### config.mk
export PLATFORM = ihp-sg13g2
export DESIGN_NAME = vga_timing_gen_flat
export DESIGN_NICKNAME = d
export VERILOG_FILES = /design/src/rtl/vga_timing_pkg.sv /design/src/rtl/vga_timing_gen_if.sv /design/src/rtl/vga_axis_counter.sv /design/src/rtl/vga_timing_gen.sv /design/src/flat_wrapper.sv
export SDC_FILE = /design/constraint.sdc
export NUM_CORES = 1
export LEC_CHECK = 0
export ABC_AREA = 0
export BUFFER_PORTS_ARGS = -buffer_cell sg13g2_buf_2
export CAP_MARGIN = 10
export CORE_ASPECT_RATIO = 1.5
export CORE_UTILIZATION = 45
export DETAILED_ROUTE_END_ITERATION = 10
export GPL_TIMING_DRIVEN = 0
export PLACE_DENSITY = 0.7
export SYNTH_ARGS = -nofsm -noshare
export SYNTH_HDL_FRONTEND = slang
export SYNTH_SLANG_ARGS = --single-unit
### constraint.sdc
create_clock -name pixel_clk -period 1.8 [get_ports pixel_clk]
set_input_delay 0.09 -clock pixel_clk [delete_from_list [all_inputs] [get_ports pixel_clk]]
set_output_delay 0.09 -clock pixel_clk [all_outputs]
set_load 0.01 [all_outputs]
### src/rtl/vga_timing_pkg.sv
// Shared types and SVGA 800x600@56Hz timing constants for the raster generator.
package vga_timing_pkg;

    typedef logic [9:0] coord_t;
    typedef logic [3:0] rgb4_t;

    localparam int SVGA_H_ACTIVE = 800;
    localparam int SVGA_H_FP     = 24;
    localparam int SVGA_H_SYNC   = 72;
    localparam int SVGA_H_BP     = 128;
    localparam int SVGA_H_TOTAL  = SVGA_H_ACTIVE + SVGA_H_FP + SVGA_H_SYNC + SVGA_H_BP;

    localparam int SVGA_V_ACTIVE = 600;
    localparam int SVGA_V_FP     = 1;
    localparam int SVGA_V_SYNC   = 2;
    localparam int SVGA_V_BP     = 22;
    localparam int SVGA_V_TOTAL  = SVGA_V_ACTIVE + SVGA_V_FP + SVGA_V_SYNC + SVGA_V_BP;

endpackage

### src/rtl/vga_timing_gen_if.sv
// Pixel-coordinate interface: game logic on one side, VGA pins on the other.
interface vga_timing_gen_if;
    import vga_timing_pkg::*;

    coord_t      h_coord;
    coord_t      v_coord;
    logic        display_on;
    logic        end_of_frame;
    logic [15:0] frame_cnt;
    rgb4_t       red_in;
    rgb4_t       green_in;
    rgb4_t       blue_in;
    logic        vga_hs;
    logic        vga_vs;
    rgb4_t       vga_r;
    rgb4_t       vga_g;
    rgb4_t       vga_b;

    // Timing generator side
    modport master (
        output h_coord, v_coord, display_on, end_of_frame, frame_cnt,
        output vga_hs, vga_vs, vga_r, vga_g, vga_b,
        input  red_in, green_in, blue_in
    );

    // Game logic / pin consumer side
    modport slave (
        input  h_coord, v_coord, display_on, end_of_frame, frame_cnt,
        input  vga_hs, vga_vs, vga_r, vga_g, vga_b,
        output red_in, green_in, blue_in
    );

endinterface

### src/rtl/vga_axis_counter.sv
// One raster axis: wrapping position counter with active-area and sync decode.
module vga_axis_counter #(
    parameter int ACTIVE = 800,
    parameter int FP     = 24,
    parameter int SYNC   = 72,
    parameter int BP     = 128,
    parameter int W      = 11
) (
    input  logic         clk,
    input  logic         rst,
    input  logic         en,
    output logic         wrap,
    output logic [W-1:0] cnt,
    output logic         active,
    output logic         sync
);

    localparam int           TOTAL      = ACTIVE + FP + SYNC + BP;
    localparam logic [W-1:0] LAST       = W'(TOTAL - 1);
    localparam logic [W-1:0] ACT_END    = W'(ACTIVE);
    localparam logic [W-1:0] SYNC_START = W'(ACTIVE + FP);
    localparam logic [W-1:0] SYNC_END   = W'(ACTIVE + FP + SYNC);

    logic [W-1:0] cnt_q, cnt_d;

    assign wrap   = en && (cnt_q == LAST);
    assign cnt    = cnt_q;
    assign active = (cnt_q < ACT_END);
    assign sync   = (cnt_q >= SYNC_START) && (cnt_q < SYNC_END);

    // Next position: advance when enabled, back to 0 after the last position
    always_comb begin
        cnt_d = cnt_q;
        if (en) begin
            cnt_d = wrap ? '0 : cnt_q + W'(1);
        end
    end

    // Position register
    always_ff @(posedge clk or posedge rst) begin
        if (rst) cnt_q <= '0;
        else     cnt_q <= cnt_d;
    end

endmodule

### src/rtl/vga_timing_gen.sv
// Raster timing generator: counters -> stage 1 (coords, syncs) -> stage 2 (pins).
// Game colour comes back combinationally from the stage-1 coords and is
// captured in stage 2 so it lines up with the delayed syncs.
module vga_timing_gen
    import vga_timing_pkg::*;
#(
    parameter int H_ACTIVE = SVGA_H_ACTIVE,
    parameter int H_FP     = SVGA_H_FP,
    parameter int H_SYNC   = SVGA_H_SYNC,
    parameter int H_BP     = SVGA_H_BP,
    parameter int V_ACTIVE = SVGA_V_ACTIVE,
    parameter int V_FP     = SVGA_V_FP,
    parameter int V_SYNC   = SVGA_V_SYNC,
    parameter int V_BP     = SVGA_V_BP,
    parameter bit HS_POL   = 1'b1,
    parameter bit VS_POL   = 1'b1
) (
    input  logic pixel_clk,
    input  logic rst,
    vga_timing_gen_if.master bus
);

    logic [10:0] h_cnt;
    logic [9:0]  v_cnt;
    logic        h_wrap, h_act, h_sync;
    logic        v_act, v_sync;
    // Frame wrap is not needed: end_of_frame is timed from the stage-1 coords
    logic        v_wrap_unused;

    vga_axis_counter #(
        .ACTIVE(H_ACTIVE), .FP(H_FP), .SYNC(H_SYNC), .BP(H_BP), .W(11)
    ) u_h (
        .clk(pixel_clk), .rst(rst), .en(1'b1),
        .wrap(h_wrap), .cnt(h_cnt), .active(h_act), .sync(h_sync)
    );

    vga_axis_counter #(
        .ACTIVE(V_ACTIVE), .FP(V_FP), .SYNC(V_SYNC), .BP(V_BP), .W(10)
    ) u_v (
        .clk(pixel_clk), .rst(rst), .en(h_wrap),
        .wrap(v_wrap_unused), .cnt(v_cnt), .active(v_act), .sync(v_sync)
    );

    // Stage 1 state
    logic        disp_q, hs1_q, vs1_q;
    coord_t      hc_q, vc_q, hc_d, vc_d;
    logic        act;

    // Stage 2 state (pins)
    rgb4_t       r_q, g_q, b_q;
    logic        hs_q, vs_q;

    // Frame pacing
    logic        eof_q, eof_d;
    logic [15:0] frame_cnt_q;

    // Coordinates are forced to 0 outside the active area
    always_comb begin
        act  = h_act && v_act;
        hc_d = act ? coord_t'(h_cnt) : '0;
        vc_d = act ? coord_t'(v_cnt) : '0;
        eof_d = disp_q && (hc_q == coord_t'(H_ACTIVE - 1))
                       && (vc_q == coord_t'(V_ACTIVE - 1));
    end

    // Stage 1: coordinates, display enable and raw sync decode
    always_ff @(posedge pixel_clk or posedge rst) begin
        if (rst) begin
            disp_q <= 1'b0;
            hc_q   <= '0;
            vc_q   <= '0;
            hs1_q  <= 1'b0;
            vs1_q  <= 1'b0;
        end else begin
            disp_q <= act;
            hc_q   <= hc_d;
            vc_q   <= vc_d;
            hs1_q  <= h_sync;
            vs1_q  <= v_sync;
        end
    end

    // Stage 2: blanked colour and polarity-adjusted syncs, all on the same edge
    always_ff @(posedge pixel_clk or posedge rst) begin
        if (rst) begin
            r_q  <= '0;
            g_q  <= '0;
            b_q  <= '0;
            hs_q <= ~HS_POL;
            vs_q <= ~VS_POL;
        end else begin
            r_q  <= disp_q ? bus.red_in   : '0;
            g_q  <= disp_q ? bus.green_in : '0;
            b_q  <= disp_q ? bus.blue_in  : '0;
            hs_q <= hs1_q ? HS_POL : ~HS_POL;
            vs_q <= vs1_q ? VS_POL : ~VS_POL;
        end
    end

    // End-of-frame strobe follows the last active pixel; frame count rises with it
    always_ff @(posedge pixel_clk or posedge rst) begin
        if (rst) begin
            eof_q       <= 1'b0;
            frame_cnt_q <= '0;
        end else begin
            eof_q <= eof_d;
            if (eof_d) frame_cnt_q <= frame_cnt_q + 16'd1;
        end
    end

    assign bus.h_coord      = hc_q;
    assign bus.v_coord      = vc_q;
    assign bus.display_on   = disp_q;
    assign bus.end_of_frame = eof_q;
    assign bus.frame_cnt    = frame_cnt_q;
    assign bus.vga_r        = r_q;
    assign bus.vga_g        = g_q;
    assign bus.vga_b        = b_q;
    assign bus.vga_hs       = hs_q;
    assign bus.vga_vs       = vs_q;

endmodule

### src/flat_wrapper.sv
// flat-port wrapper written by rule: the top's interface ports become plain ports
module vga_timing_gen_flat import vga_timing_pkg::*;
#(
    parameter int H_ACTIVE = SVGA_H_ACTIVE,
    parameter int H_FP     = SVGA_H_FP,
    parameter int H_SYNC   = SVGA_H_SYNC,
    parameter int H_BP     = SVGA_H_BP,
    parameter int V_ACTIVE = SVGA_V_ACTIVE,
    parameter int V_FP     = SVGA_V_FP,
    parameter int V_SYNC   = SVGA_V_SYNC,
    parameter int V_BP     = SVGA_V_BP,
    parameter bit HS_POL   = 1'b1,
    parameter bit VS_POL   = 1'b1
)
  (pixel_clk, rst, bus_h_coord, bus_v_coord, bus_display_on, bus_end_of_frame, bus_frame_cnt, bus_vga_hs, bus_vga_vs, bus_vga_r, bus_vga_g, bus_vga_b, bus_red_in, bus_green_in, bus_blue_in);
  vga_timing_gen_if bus_i ();
  input  logic pixel_clk;
  input  logic rst;
  output wire logic [$bits(bus_i.h_coord)-1:0] bus_h_coord;
  output wire logic [$bits(bus_i.v_coord)-1:0] bus_v_coord;
  output wire logic [$bits(bus_i.display_on)-1:0] bus_display_on;
  output wire logic [$bits(bus_i.end_of_frame)-1:0] bus_end_of_frame;
  output wire logic [$bits(bus_i.frame_cnt)-1:0] bus_frame_cnt;
  output wire logic [$bits(bus_i.vga_hs)-1:0] bus_vga_hs;
  output wire logic [$bits(bus_i.vga_vs)-1:0] bus_vga_vs;
  output wire logic [$bits(bus_i.vga_r)-1:0] bus_vga_r;
  output wire logic [$bits(bus_i.vga_g)-1:0] bus_vga_g;
  output wire logic [$bits(bus_i.vga_b)-1:0] bus_vga_b;
  input wire logic [$bits(bus_i.red_in)-1:0] bus_red_in;
  input wire logic [$bits(bus_i.green_in)-1:0] bus_green_in;
  input wire logic [$bits(bus_i.blue_in)-1:0] bus_blue_in;
  assign bus_h_coord = bus_i.h_coord;
  assign bus_v_coord = bus_i.v_coord;
  assign bus_display_on = bus_i.display_on;
  assign bus_end_of_frame = bus_i.end_of_frame;
  assign bus_frame_cnt = bus_i.frame_cnt;
  assign bus_vga_hs = bus_i.vga_hs;
  assign bus_vga_vs = bus_i.vga_vs;
  assign bus_vga_r = bus_i.vga_r;
  assign bus_vga_g = bus_i.vga_g;
  assign bus_vga_b = bus_i.vga_b;
  assign bus_i.red_in = bus_red_in;
  assign bus_i.green_in = bus_green_in;
  assign bus_i.blue_in = bus_blue_in;
  vga_timing_gen #(.H_ACTIVE(H_ACTIVE), .H_FP(H_FP), .H_SYNC(H_SYNC), .H_BP(H_BP), .V_ACTIVE(V_ACTIVE), .V_FP(V_FP), .V_SYNC(V_SYNC), .V_BP(V_BP), .HS_POL(HS_POL), .VS_POL(VS_POL)) u_core (.pixel_clk(pixel_clk), .rst(rst), .bus(bus_i));
endmodule
# [Word level (Yosys, flattened, before mapping)]
# Cells that the tools add are included.
[totals] in_bits=14 out_inout_bits=52 ff_bits=75 word_cells=42
[classes] n_lt_le_gt_ge=6 n_reduce_logical=6 n_addsub=3 n_mux=9 n_eq_ne=4
[ops] operator="$eq 10x10->1 const B" count=3
[ops] operator="$mux 10" count=3
[ops] operator="$lt 11x10->1 const B" count=2
[ops] operator="$lt 10x10->1 const B" count=2
[ops] operator="$add 16x1->16 const B" count=1
[ops] operator="$mux 4" count=3
[ops] operator="$add 11x1->11 const B" count=1
[ops] operator="$eq 11x10->1 const B" count=1
[ops] operator="$ge 11x10->1 const B" count=1
[ops] operator="$mux 11" count=1
[ops] operator="$add 10x1->10 const B" count=1
[ops] operator="$ge 10x10->1 const B" count=1
[ops] operator="$logic_and 1x1->1" count=6
[ops] operator="$mux 1" count=2

# [Longest topological paths before layout]
# Gate-level depths: netlist (run 1).
[depth] ltp_word=3 mapped_depth=6 ltp_nobuf=5

# [Hierarchy]
# A second synthesis (run 1) with hierarchy kept.
[hier_totals] hier_cells=244 area_unflattened_um2=5443.2
[modules_own_cells] mod="vga_timing_gen" seq_area_each_um2=2645.4 cells_per_inst=147 n_inst=1 area_each_um2=3619.7
[modules_own_cells] mod="vga_axis_counter (u_core.u_h)" seq_area_each_um2=538.9 cells_per_inst=45 n_inst=1 area_each_um2=914.5
[modules_own_cells] mod="vga_axis_counter (u_core.u_v)" seq_area_each_um2=489.9 cells_per_inst=52 n_inst=1 area_each_um2=909.0

# [Least setup slack after synthesis (run 1)]
# OpenSTA, ideal clock, no wires.
[synth_path] path_kind="flip-flop to flip-flop" start="register u_core.u_h.cnt_q[0] (netlist: u_core.u_h.cnt[0])" end="register u_core.u_v.cnt_q[8] (netlist: u_core.u_v.cnt[8])" synth_period_minus_slack_ns=1.135 n_path_buf=0 slack_ns=0.665 stages_incl_launch_ff=6 t_arrival_ns=1.012 setup_time_ns=0.123 required_time_ns=1.677 cell_sequence="dfrbpq_1 and3_2 nand4_1 nor2_2 nand4_1 xnor2_1"
[synth_via] elab_chain_len=3
[synth_rtl] item="start, declared" line="vga_axis_counter.sv:24" source="logic [W-1:0] cnt_q, cnt_d;"
[synth_rtl] item="start signal, assigned" line="vga_axis_counter.sv:42" source="else cnt_q <= cnt_d;"
[synth_rtl] item="$eq 11x10->1 *" line="vga_axis_counter.sv:26" source="assign wrap = en && (cnt_q == LAST);"
[synth_rtl] item="$logic_and 1x1->1" line="vga_axis_counter.sv:26"
[synth_rtl] item="$mux 10" line="vga_axis_counter.sv:35" source="cnt_d = wrap ? '0 : cnt_q + W'(1);"
[synth_rtl] item="end signal, assigned" line="vga_axis_counter.sv:42"
[synth_rtl] item="end, declared" line="vga_axis_counter.sv:24"
# Every way passes the cells marked *; elsewhere a longest branch is shown, timed or not.
# A chain may end at the register's enable or synchronous reset.

# [Worst setup path in the final report (run 1)]
[layout_path] start="register u_core.disp_q (netlist: u_core.bus.display_on)" end="register u_core.frame_cnt_q[5] (netlist: u_core.bus.frame_cnt[5])"
[layout_via] elab_chain_len=2
[layout_rtl] item="start, declared" line="vga_timing_gen.sv:45" source="logic disp_q, hs1_q, vs1_q;"
[layout_rtl] item="start signal, assigned" line="vga_timing_gen.sv:75" source="disp_q <= act;"
[layout_rtl] item="$logic_and 1x1->1" line="vga_timing_gen.sv:62" source="eof_d = disp_q && (hc_q == coord_t'(H_ACTIVE - 1))"
[layout_rtl] item="$logic_and 1x1->1" line="vga_timing_gen.sv:63" source="&& (vc_q == coord_t'(V_ACTIVE - 1));"
[layout_rtl] item="end signal, assigned" line="vga_timing_gen.sv:107" source="if (eof_d) frame_cnt_q <= frame_cnt_q + 16'd1;"
[layout_rtl] item="end, declared" line="vga_timing_gen.sv:55" source="logic [15:0] frame_cnt_q;"
# No other way between the ends.

==> impl_metrics.env, run 1 <==
export IMPL_finalSetupTns_ns=0
export IMPL_synthMostInstantiatedCell="dfrbpq_1"
export IMPL_worstPathRequired_ns=2.01
export IMPL_syn_to_final_growth_pct=24.8
export IMPL_clk_pin_slew_ns=0.03
export IMPL_status="complete, but fails checks"
export IMPL_grt_pass1_wl_mm=14.1
export IMPL_multi_input_area_sq_um=1600
export IMPL_holdPathEnd="u_core.bus.vga_hs"
export IMPL_rsz0062_at_grt="false"
export IMPL_antenna_found_initial=0
export IMPL_grt_pass1_vias=2014
export IMPL_antenna_left=0
export IMPL_cts_root_buf="buf_4"
export IMPL_route_vias_total=2038
export IMPL_worstMarginPinSlew_ns=0.440
export IMPL_timing_final_ws_setup_ns=0.439
export IMPL_synth_area_top_cells="dfrbpq_1 (68%), and2_1 (6.2%), xnor2_1 (6.2%)"
export IMPL_cts_sinks=75
export IMPL_skew_ns=0.00614
export IMPL_fmax_ghz=0.735
export IMPL_dp_hpwl_mm=6.76
export IMPL_avgSynthCellArea_sq_um=21.8
export IMPL_track_usage_pct=6.29
export IMPL_grt_remaining_overflow=0
export IMPL_timing_rr_start="u_core.bus.display_on"
export IMPL_vias_per_cell=5.60
export IMPL_min_path_cells=0
export IMPL_yosys_most_used_dff="dfrbpq_1"
export IMPL_clk_latency_ns=0.33
export IMPL_startpoint_type="register"
export IMPL_r2r_setup_slack_ns=0.44
export IMPL_h_tree_depth=4
export IMPL_path_class="register to register"
export IMPL_synth_top_area_cell="dfrbpq_1"
export IMPL_synth_top_area_share_pct=68.3
export IMPL_min_period_ns=1.36
export IMPL_cts_tree="built"
export IMPL_start_util_pct=45.8
export IMPL_diodes=0
export IMPL_coreArea_sq_um=11700
export IMPL_worst_path_max_fanout=8
export IMPL_final_layout_size_suffix_gt1_share_pct=23.9
export IMPL_final_core_util_pct=57.1
export IMPL_maxSlewHeadroom_pct=82.5
export IMPL_power_leakage_nw=359
export IMPL_drv_fanout=1
export IMPL_syn_nets=261
export IMPL_yosysSeqAreaShare_pct=68.3
export IMPL_final_seq_area_sq_um=3670
export IMPL_wl_mm=9.06
export IMPL_post_route_period_util_pct=75.6
export IMPL_synthCells=247
export IMPL_ios=66
export IMPL_synth_seq_cells=75
export IMPL_ys_warn_count=1
export IMPL_die_h_microns=169
export IMPL_drt_iter0_drc=108
export IMPL_drcViolationCount=0
export IMPL_end_kind="register"
export IMPL_fillerInstances=603
export IMPL_dp_worst_setup_slack_ns=0.449
export IMPL_clk_path_buf_depth=2
export IMPL_wl_per_cell_microns=24.9
export IMPL_yosysUniqueCellTypes=25
export IMPL_drt_pass1_iter_count=4
export IMPL_hold_path_class="register to register"
export IMPL_finalSetupViolCount=0
export IMPL_die_w_microns=124
export IMPL_ir_drop_uv=4790
export IMPL_maxSlewViolCount=0
export IMPL_power_density_nw_per_um2=509
export IMPL_netlist_area_sq_um=5380
export IMPL_tapCellCount=0
export IMPL_violations="max-fanout violations"
export IMPL_cp_data_arrival_time_ns=1.58
export IMPL_finalHoldViolCount=0
export IMPL_maxCapViolCount=0
export IMPL_io_buffers=65
export IMPL_grt_max_degree=17
export IMPL_fin_nets=375
export IMPL_row_count=35
export IMPL_gp_congestion=0.495
export IMPL_synthTopCellsByCount="dfrbpq_1 (75), and2_1 (37), xnor2_1 (23), nand2_1 (17), nand3_1 (12)"
export IMPL_die_area_sq_um=21000
export IMPL_numCtsBuffers=17
export IMPL_rr_worst_depth=7
export IMPL_min_from="u_core.hs1_q"
export IMPL_rr_endpoint="u_core.bus.frame_cnt[5]"
cells in the final DEF, fill, tap and decap left out:
master	synthesis	routed
nor2_2	1	1
dfrbpq_1	75	75
buf_1	3	21
nor2_1	7	7
buf_8	0	16
inv_1	11	16
xnor2_1	23	23
and4_1	2	2
buf_4	0	1
or2_1	1	1
and2_1	37	37
nand4_1	10	10
nand3_1	12	12
buf_2	2	67
or3_1	1	1
nand2_1	17	17
a221oi_1	1	1
o21ai_1	9	9
nor3_1	7	7
and3_2	1	1
xor2_1	8	8
a22oi_1	1	1
nand2b_1	6	6
or2_2	1	1
nor4_1	7	7
a21oi_1	3	3
and3_1	1	1
dlygate4sd3_1	0	12
flip-flops by register name, indices dropped and copies added (netlist names), 4 cells and up:
register	flops
u_core.bus.frame_cnt	16
u_core.bus.h_coord	10
u_core.bus.v_coord	10
u_core.bus.vga_b	4
u_core.bus.vga_g	4
u_core.bus.vga_r	4
u_core.u_h.cnt	11
u_core.u_v.cnt	10
layout make-up:
| class | instances | area share, % |
|---|---|---|
| inverter | 11 | 0.892 |
| sequential | 75 | 54.7 |
| clock inverter | 5 | 0.405 |
| multi-input combinational | 156 | 23.9 |
| timing repair buffer | 95 | 13.6 |
| buffer | 5 | 0.595 |
| clock buffer | 17 | 5.84 |
worst max-delay path, stage by stage (launching register included):
cell and delay, ns:
dfrbpq_1 0.21, nand2b_1 0.08, nor4_1 0.21, and4_1 0.20
buf_2 0.08, buf_1 0.16, nand4_1 0.17, xnor2_1 0.12
cells by family (layout without fill, tap and decap cells):
group           count (synthesis)  after routing  share of synthesized area, %
xor+xnor                       31             31                          8.37
simple gates                  111            111                          19.0
compound gates                 14             14                          2.50
flops                          75             75                          68.3
buf+inv                        16            133                          1.86
worst max path at each step:
stage	start	end	slack, ns
6_report	u_core.bus.display_on	u_core.bus.frame_cnt[5]	0.44
5_1_grt	u_core.bus.display_on	u_core.bus.frame_cnt[5]	0.34
4_1_cts	u_core.bus.display_on	u_core.bus.frame_cnt[5]	0.44
3_5_place_dp	u_core.bus.display_on	u_core.bus.frame_cnt[5]	0.45
3_3_place_gp	rst	u_core.u_v.cnt[3]	-0.25
2_1_floorplan	rst	u_core.bus.display_on	0.20
per-layer routing:
| layer | vias to the layer above | GRT usage [%] | routed length (microns) |
|---|---|---|---|
| Metal5 | - | 0 | 0 |
| Metal1 | 1121 | - | - |
| Metal4 | 0 | 0 | 104 |
| Metal3 | 20 | 7.29 | 3140 |
| Metal2 | 897 | 19.5 | 5820 |
power by group:
| part | switching [mW] | internal, mW | total (mW) |
|---|---|---|---|
| registers | 0.00194 | 2.24 | 2.24 |
| logic | 0.0349 | 0.0367 | 0.0716 |
| clock network | 0.425 | 0.677 | 1.10 |
stage by stage:
stage	hold slack [ns]	power (mW)	std cells	area, sq um
4_1_cts	0.196	3.44	364	6710
3_5_place_dp	0.186	2.32	330	6100
2_1_floorplan	0.177	2.29	247	5380
3_3_place_gp	0.185	2.32	312	5970
5_1_grt	0.196	3.50	364	6710
6_report	0.193	3.41	364	6710
what timing repair did:
| action | 4_1_cts | 5_1_grt |
|---|---|---|
| hold buffers | 12 | 0 |
| setup buffers | 0 | 0 |
| endpoints found under the hold margin | 12 | 0 |
| resized for setup | 0 | 0 |
Note: power is estimated with default switching activity, not from simulation.
==> run 2, diff against run 1 <==
- clock period: 1.8 -> 1.35 ns (I/O delays scaled with it)
==> run 2 against run 1 <==
Compared with the run above:
- the run still ends with max-fanout violations unresolved
- largest cell class unchanged
- register-to-register slack got worse by 0.32 ns
- highest routed layer unchanged
- critical path type unchanged
- via count is 3.9% higher
- worst hold slack barely moved
==> impl_metrics.env, run 2 (synthesized netlist as in run 1, its figures left out) <==
export IMPL_timing_final_ws_setup_ns=0.119
export IMPL_layout_commonest_cell="dfrbpq_1"
export IMPL_power_mw=4.55
export IMPL_power_density_nw_per_um2=670
export IMPL_drt_pass1_iter_count=4
export IMPL_grt_busiest_layer="Metal2"
export IMPL_ir_drop_uv=4760
export IMPL_coreArea_sq_um=11700
export IMPL_cts_root_buf="buf_4"
export IMPL_cp_data_arrival_time_ns=1.43
export IMPL_maxSlewHeadroom_pct=80.9
export IMPL_gp_congestion=0.474
export IMPL_grt_pass1_wl_mm=14.4
export IMPL_clk_latency_ns=0.32
export IMPL_wl_per_cell_microns=25.7
export IMPL_numCtsBuffers=17
export IMPL_status="complete, but fails checks"
export IMPL_clk_path_buf_depth=2
export IMPL_fin_nets=379
export IMPL_grt_pass1_vias=2097
export IMPL_clk_pin_slew_ns=0.03
export IMPL_skew_ns=0.00385
export IMPL_rsz0062_at_grt="false"
export IMPL_row_count=35
export IMPL_vias_per_cell=5.76
export IMPL_grt_max_degree=17
export IMPL_use_metal3_pct=7.68
export IMPL_fmax_ghz=0.812
export IMPL_finalHoldViolCount=0
export IMPL_antenna_found_initial=0
export IMPL_io_buffers=65
export IMPL_final_cells=368
export IMPL_rr_endpoint="u_core.bus.frame_cnt[5]"
export IMPL_drv_fanout=1
export IMPL_worstPathRequired_ns=1.55
export IMPL_tapCellCount=0
export IMPL_route_vias_total=2118
export IMPL_path_class="register to register"
export IMPL_hold_path_class="register to register"
export IMPL_h_tree_depth=4
export IMPL_power_leakage_nw=357
export IMPL_drt_iter0_drc=81
export IMPL_dp_cells=330
export IMPL_maxCapViolCount=0
export IMPL_min_period_ns=1.23
export IMPL_dp_hpwl_mm=7.04
export IMPL_violations="max-fanout violations"
export IMPL_largest_register_ffs=16
export IMPL_final_cell_mix="dfrbpq_1 (75), buf_2 (68), and2_1 (37)"
export IMPL_r2r_setup_slack_ns=0.12
export IMPL_antenna_left=0
export IMPL_wl_mm=9.46
export IMPL_final_layout_size_suffix_gt1_share_pct=25.3
export IMPL_dp_worst_setup_slack_ns=-0.0191
export IMPL_track_usage_pct=6.36
export IMPL_min_from="u_core.hs1_q"
export IMPL_start_util_pct=45.8
export IMPL_fillerInstances=595
export IMPL_min_path_cells=0
export IMPL_syn_to_final_growth_pct=26.1
export IMPL_cts_tree="built"
export IMPL_end_kind="register"
export IMPL_die_w_microns=124
export IMPL_cts_sinks=75
export IMPL_finalSetupViolCount=0
export IMPL_maxSlewViolCount=0
export IMPL_drcViolationCount=0
export IMPL_worstMarginPinSlew_ns=0.478
export IMPL_grt_remaining_overflow=0
export IMPL_diodes=0
export IMPL_die_area_sq_um=21000
export IMPL_worst_path_max_fanout=8
export IMPL_die_h_microns=169
export IMPL_critPathLaunch="u_core.bus.v_coord[7]"
export IMPL_post_route_period_util_pct=91.2
export IMPL_ios=66
export IMPL_rr_worst_depth=7
export IMPL_holdPathEnd="u_core.bus.vga_hs"
export IMPL_metal2_usage_pct=19.4
export IMPL_grt_use_metal4_pct=0
export IMPL_startpoint_type="register"
export IMPL_timing_rr_start="u_core.bus.v_coord[7]"
## run 2: changes by cell type in the layout (fill, tap and decap cells not counted), sizes merged
cell	change
buf	+4
## run 2: timing repair
item,4_1_cts,5_1_grt
endpoints found under the hold margin,12,0
hold buffers,12,0
cloned,0,0
gates resized for setup,1,2
setup buffers,0,4
pin swaps,0,4
endpoints found under the setup margin,1,16
## run 2: where the power goes
group	switching, mW	internal [mW]	total [mW]
clock network	0.561	0.901	1.46
registers	0.00247	2.98	2.99
logic	0.0472	0.0489	0.0962
total	0.611	3.93	4.55
## run 2: worst max-delay path, cell delays in order, from the launching register on
cell and delay (ns):
dfrbpq_1 0.18, or2_1 0.12, nor4_2 0.16, and4_1 0.18, buf_2 0.08, buf_2 0.12, nand4_1 0.13, xnor2_1 0.13
## run 2: worst max path at each step
stage | endpoint | depth (start not counted) | slack (ns)
floorplan | u_core.u_v.cnt[8] | 5 | 0.21
global placement | u_core.u_v.cnt[8] | 5 | 0.05
detailed placement | u_core.bus.frame_cnt[5] | 7 | -0.02
CTS | u_core.bus.frame_cnt[5] | 7 | 0.0005
global route | u_core.u_v.cnt[6] | 5 | 0.008
finish | u_core.bus.frame_cnt[5] | 7 | 0.12
## run 2: per-layer routing
metal	up-vias	routed length, microns
Metal5	-	0
Metal4	0	129
Metal3	34	3250
Metal2	958	6090
Metal1	1126	-
## run 2: metrics by stage
step,area [sq um],util (%),hold slack [ns],TNS [ns]
finish,6780,57.7,0.193,0
global route,6780,57.7,0.198,0
CTS,6730,57.3,0.193,0
detailed placement,6100,51.9,0.184,-0.0191
global placement,5970,50.8,0.185,0
floorplan,5380,-,0.154,0
## run 2: area by class of cell
class                           count  area [sq um]  share of cell area [%]
Sequential cell                    75          3670                    54.2
Multi-Input combinational cell    156          1630                    24.0
Timing Repair Buffer               99           962                    14.2
Clock buffer                       17           392                    5.78
Inverter                           11          61.7                   0.910
Buffer                              5          39.9                   0.589
Clock inverter                      5          27.2                   0.401
==> run 3, diff against run 2 <==
- BUFFER_PORTS_ARGS: -buffer_cell sg13g2_buf_2 -> -buffer_cell sg13g2_buf_4
- clock period: 1.35 -> 1.2 ns (I/O delays scaled with it)
==> run 3 against run 2 <==
Compared with the run above:
- the flow still finishes with violations (max-fanout violations)
- worst hold slack worse by 0.11 ns
- largest power group unchanged
- clock power increased by 12%
- flip-flop and latch count is the same
- critical path type unchanged
- first-iteration DRC count increased by 25%
- die area did not move
- maximum frequency rose by 6.4%
==> impl_metrics.env, run 3 (synthesized netlist as in run 1, its figures left out) <==
export IMPL_row_count=35
export IMPL_grt_max_degree=17
export IMPL_route_metal3_wl_mm=3.23
export IMPL_cp_top_family="simple AND/OR/NAND/NOR gates"
export IMPL_syn_to_final_growth_pct=35.3
export IMPL_drv_fanout=1
export IMPL_worstMarginPinSlew_ns=0.260
export IMPL_grt_remaining_overflow=0
export IMPL_maxSlewViolCount=0
export IMPL_finalHoldViolCount=0
export IMPL_numCtsBuffers=17
export IMPL_final_seq_area_sq_um=3680
export IMPL_status="complete, but fails checks"
export IMPL_power_density_nw_per_um2=705
export IMPL_largest_register_ffs=16
export IMPL_antenna_found_initial=0
export IMPL_critPathBufInv=2
export IMPL_drt_iter0_drc=101
export IMPL_worst_path_max_fanout=8
export IMPL_min_period_ns=1.16
export IMPL_cts_sinks=75
export IMPL_grt_pass1_vias=2139
export IMPL_clk_latency_ns=0.33
export IMPL_wl_metal4_microns=218
export IMPL_grt_pass1_wl_mm=14.5
export IMPL_maxSlewHeadroom_pct=89.6
export IMPL_post_route_period_util_pct=96.4
export IMPL_vias_per_cell=5.60
export IMPL_hold_path_class="input pin to async pin"
export IMPL_cp_data_arrival_time_ns=1.37
export IMPL_antenna_left=0
export IMPL_start_util_pct=45.8
export IMPL_h_tree_depth=4
export IMPL_skew_ns=0.00356
export IMPL_dp_hpwl_mm=6.83
export IMPL_power_leakage_nw=341
export IMPL_clk_path_buf_depth=2
export IMPL_finalSetupViolCount=0
export IMPL_drt_pass1_iter_count=4
export IMPL_crit_chain="and3_2, nand4_1, buf_4, nor2_2, buf_1, nand2_1, xnor2_1"
export IMPL_wl_mm=9.35
export IMPL_coreArea_sq_um=11700
export IMPL_final_cell_mix="dfrbpq_1 (71), buf_4 (69), and2_1 (37)"
export IMPL_cts_tree="built"
export IMPL_wirelength_metal2_mm=5.91
export IMPL_wl_per_cell_microns=25.0
export IMPL_io_buffers=65
export IMPL_fillerInstances=560
export IMPL_fin_nets=385
export IMPL_maxCapViolCount=0
export IMPL_die_h_microns=169
export IMPL_ios=66
export IMPL_gp_congestion=0.473
export IMPL_dp_cells=328
export IMPL_die_area_sq_um=21000
export IMPL_violations="max-fanout violations"
export IMPL_final_core_util_pct=61.9
export IMPL_track_usage_pct=6.41
export IMPL_ir_drop_uv=9500
export IMPL_tapCellCount=0
export IMPL_end_kind="register"
export IMPL_path_class="register to register"
export IMPL_diodes=0
export IMPL_r2r_setup_slack_ns=0.04
export IMPL_cts_root_buf="buf_4"
export IMPL_finalSetupTns_ns=0
export IMPL_fmax_ghz=0.864
export IMPL_cp_slowest_cell="dfrbpq_1"
export IMPL_final_layout_size_suffix_gt1_share_pct=28.9
export IMPL_route_vias_total=2094
export IMPL_startpoint_type="register"
export IMPL_multi_input_area_sq_um=1690
export IMPL_final_cells=374
export IMPL_drcViolationCount=0
export IMPL_layout_commonest_cell="dfrbpq_1"
export IMPL_clk_pin_slew_ns=0.03
export IMPL_worstPathRequired_ns=1.41
export IMPL_die_w_microns=124
export IMPL_max_stage_delay_ns=0.22
==> run 3: cell count changes in the layout (fill, tap and decap cells not counted), sizes merged <==
| cell | previous run | this run |
|---|---|---|
| buf | 109 | 115 |
==> run 3: per-layer routing <==
layer	track usage, %	up-vias	part of all wire (%)
Metal1	-	1139	-
Metal2	19.4	928	63
Metal3	7.78	27	35
Metal4	0.0901	0	2.3
Metal5	0	-	0
==> run 3: power by group <==
| group | switching [mW] | internal, mW | total [mW] |
|---|---|---|---|
| registers | 0.00370 | 3.36 | 3.36 |
| logic | 0.0538 | 0.0715 | 0.125 |
| clock network | 0.624 | 1.01 | 1.64 |
| total | 0.681 | 4.45 | 5.13 |
==> run 3: through the flow <==
stage / instance area (sq um) / total power, mW / setup WS (ns) / hold slack (ns)
3_5_place_dp: 6440 / 3.49 / -0.167 / 0.186
3_3_place_gp: 6320 / 3.49 / -0.101 / 0.185
5_1_grt: 7280 / 5.27 / -0.0434 / 0.0633
6_report: 7280 / 5.13 / 0.0428 / 0.0840
4_1_cts: 7120 / 5.16 / -0.00346 / 0.0764
2_1_floorplan: 5380 / 3.43 / 0.0645 / 0.147
==> run 3: cell type report <==
type / count / area share (%)
clock inverters: 5 / 0.374
clock buffers: 17 / 5.39
flip-flops and latches: 75 / 50.6
plain buffers: 4 / 0.524
inverters: 11 / 0.848
multi-input cells: 156 / 23.3
repair buffers: 106 / 19.0
==> run 3: final timing paths <==
kind                                    from                  end  depth (start not counted)
min in group pixel_clk          u_core.hs1_q    u_core.bus.vga_hs                          0
max                        u_core.u_h.cnt[1]    u_core.u_v.cnt[1]                          7
min                                      rst  u_core.bus.vga_b[3]                          3
min reg2reg                     u_core.hs1_q    u_core.bus.vga_hs                          0
max reg2reg                u_core.u_h.cnt[1]    u_core.u_v.cnt[1]                          7
max in group asynchronous                rst  u_core.bus.vga_b[1]                          5
==> run 3: repair_timing <==
| item | in CTS | in global routing |
|---|---|---|
| hold buffers | 12 | 0 |
| pin swaps | 3 | 9 |
| endpoints found under the hold margin | 12 | 0 |
| gates resized for setup | 5 | 17 |
| setup buffers | 2 | 11 |
| endpoints found under the setup margin | 21 | 34 |
==> run 3: worst min-delay path: cells and delay by family <==
kind	cells	cell delay, ns
buf+inv	3	0.23
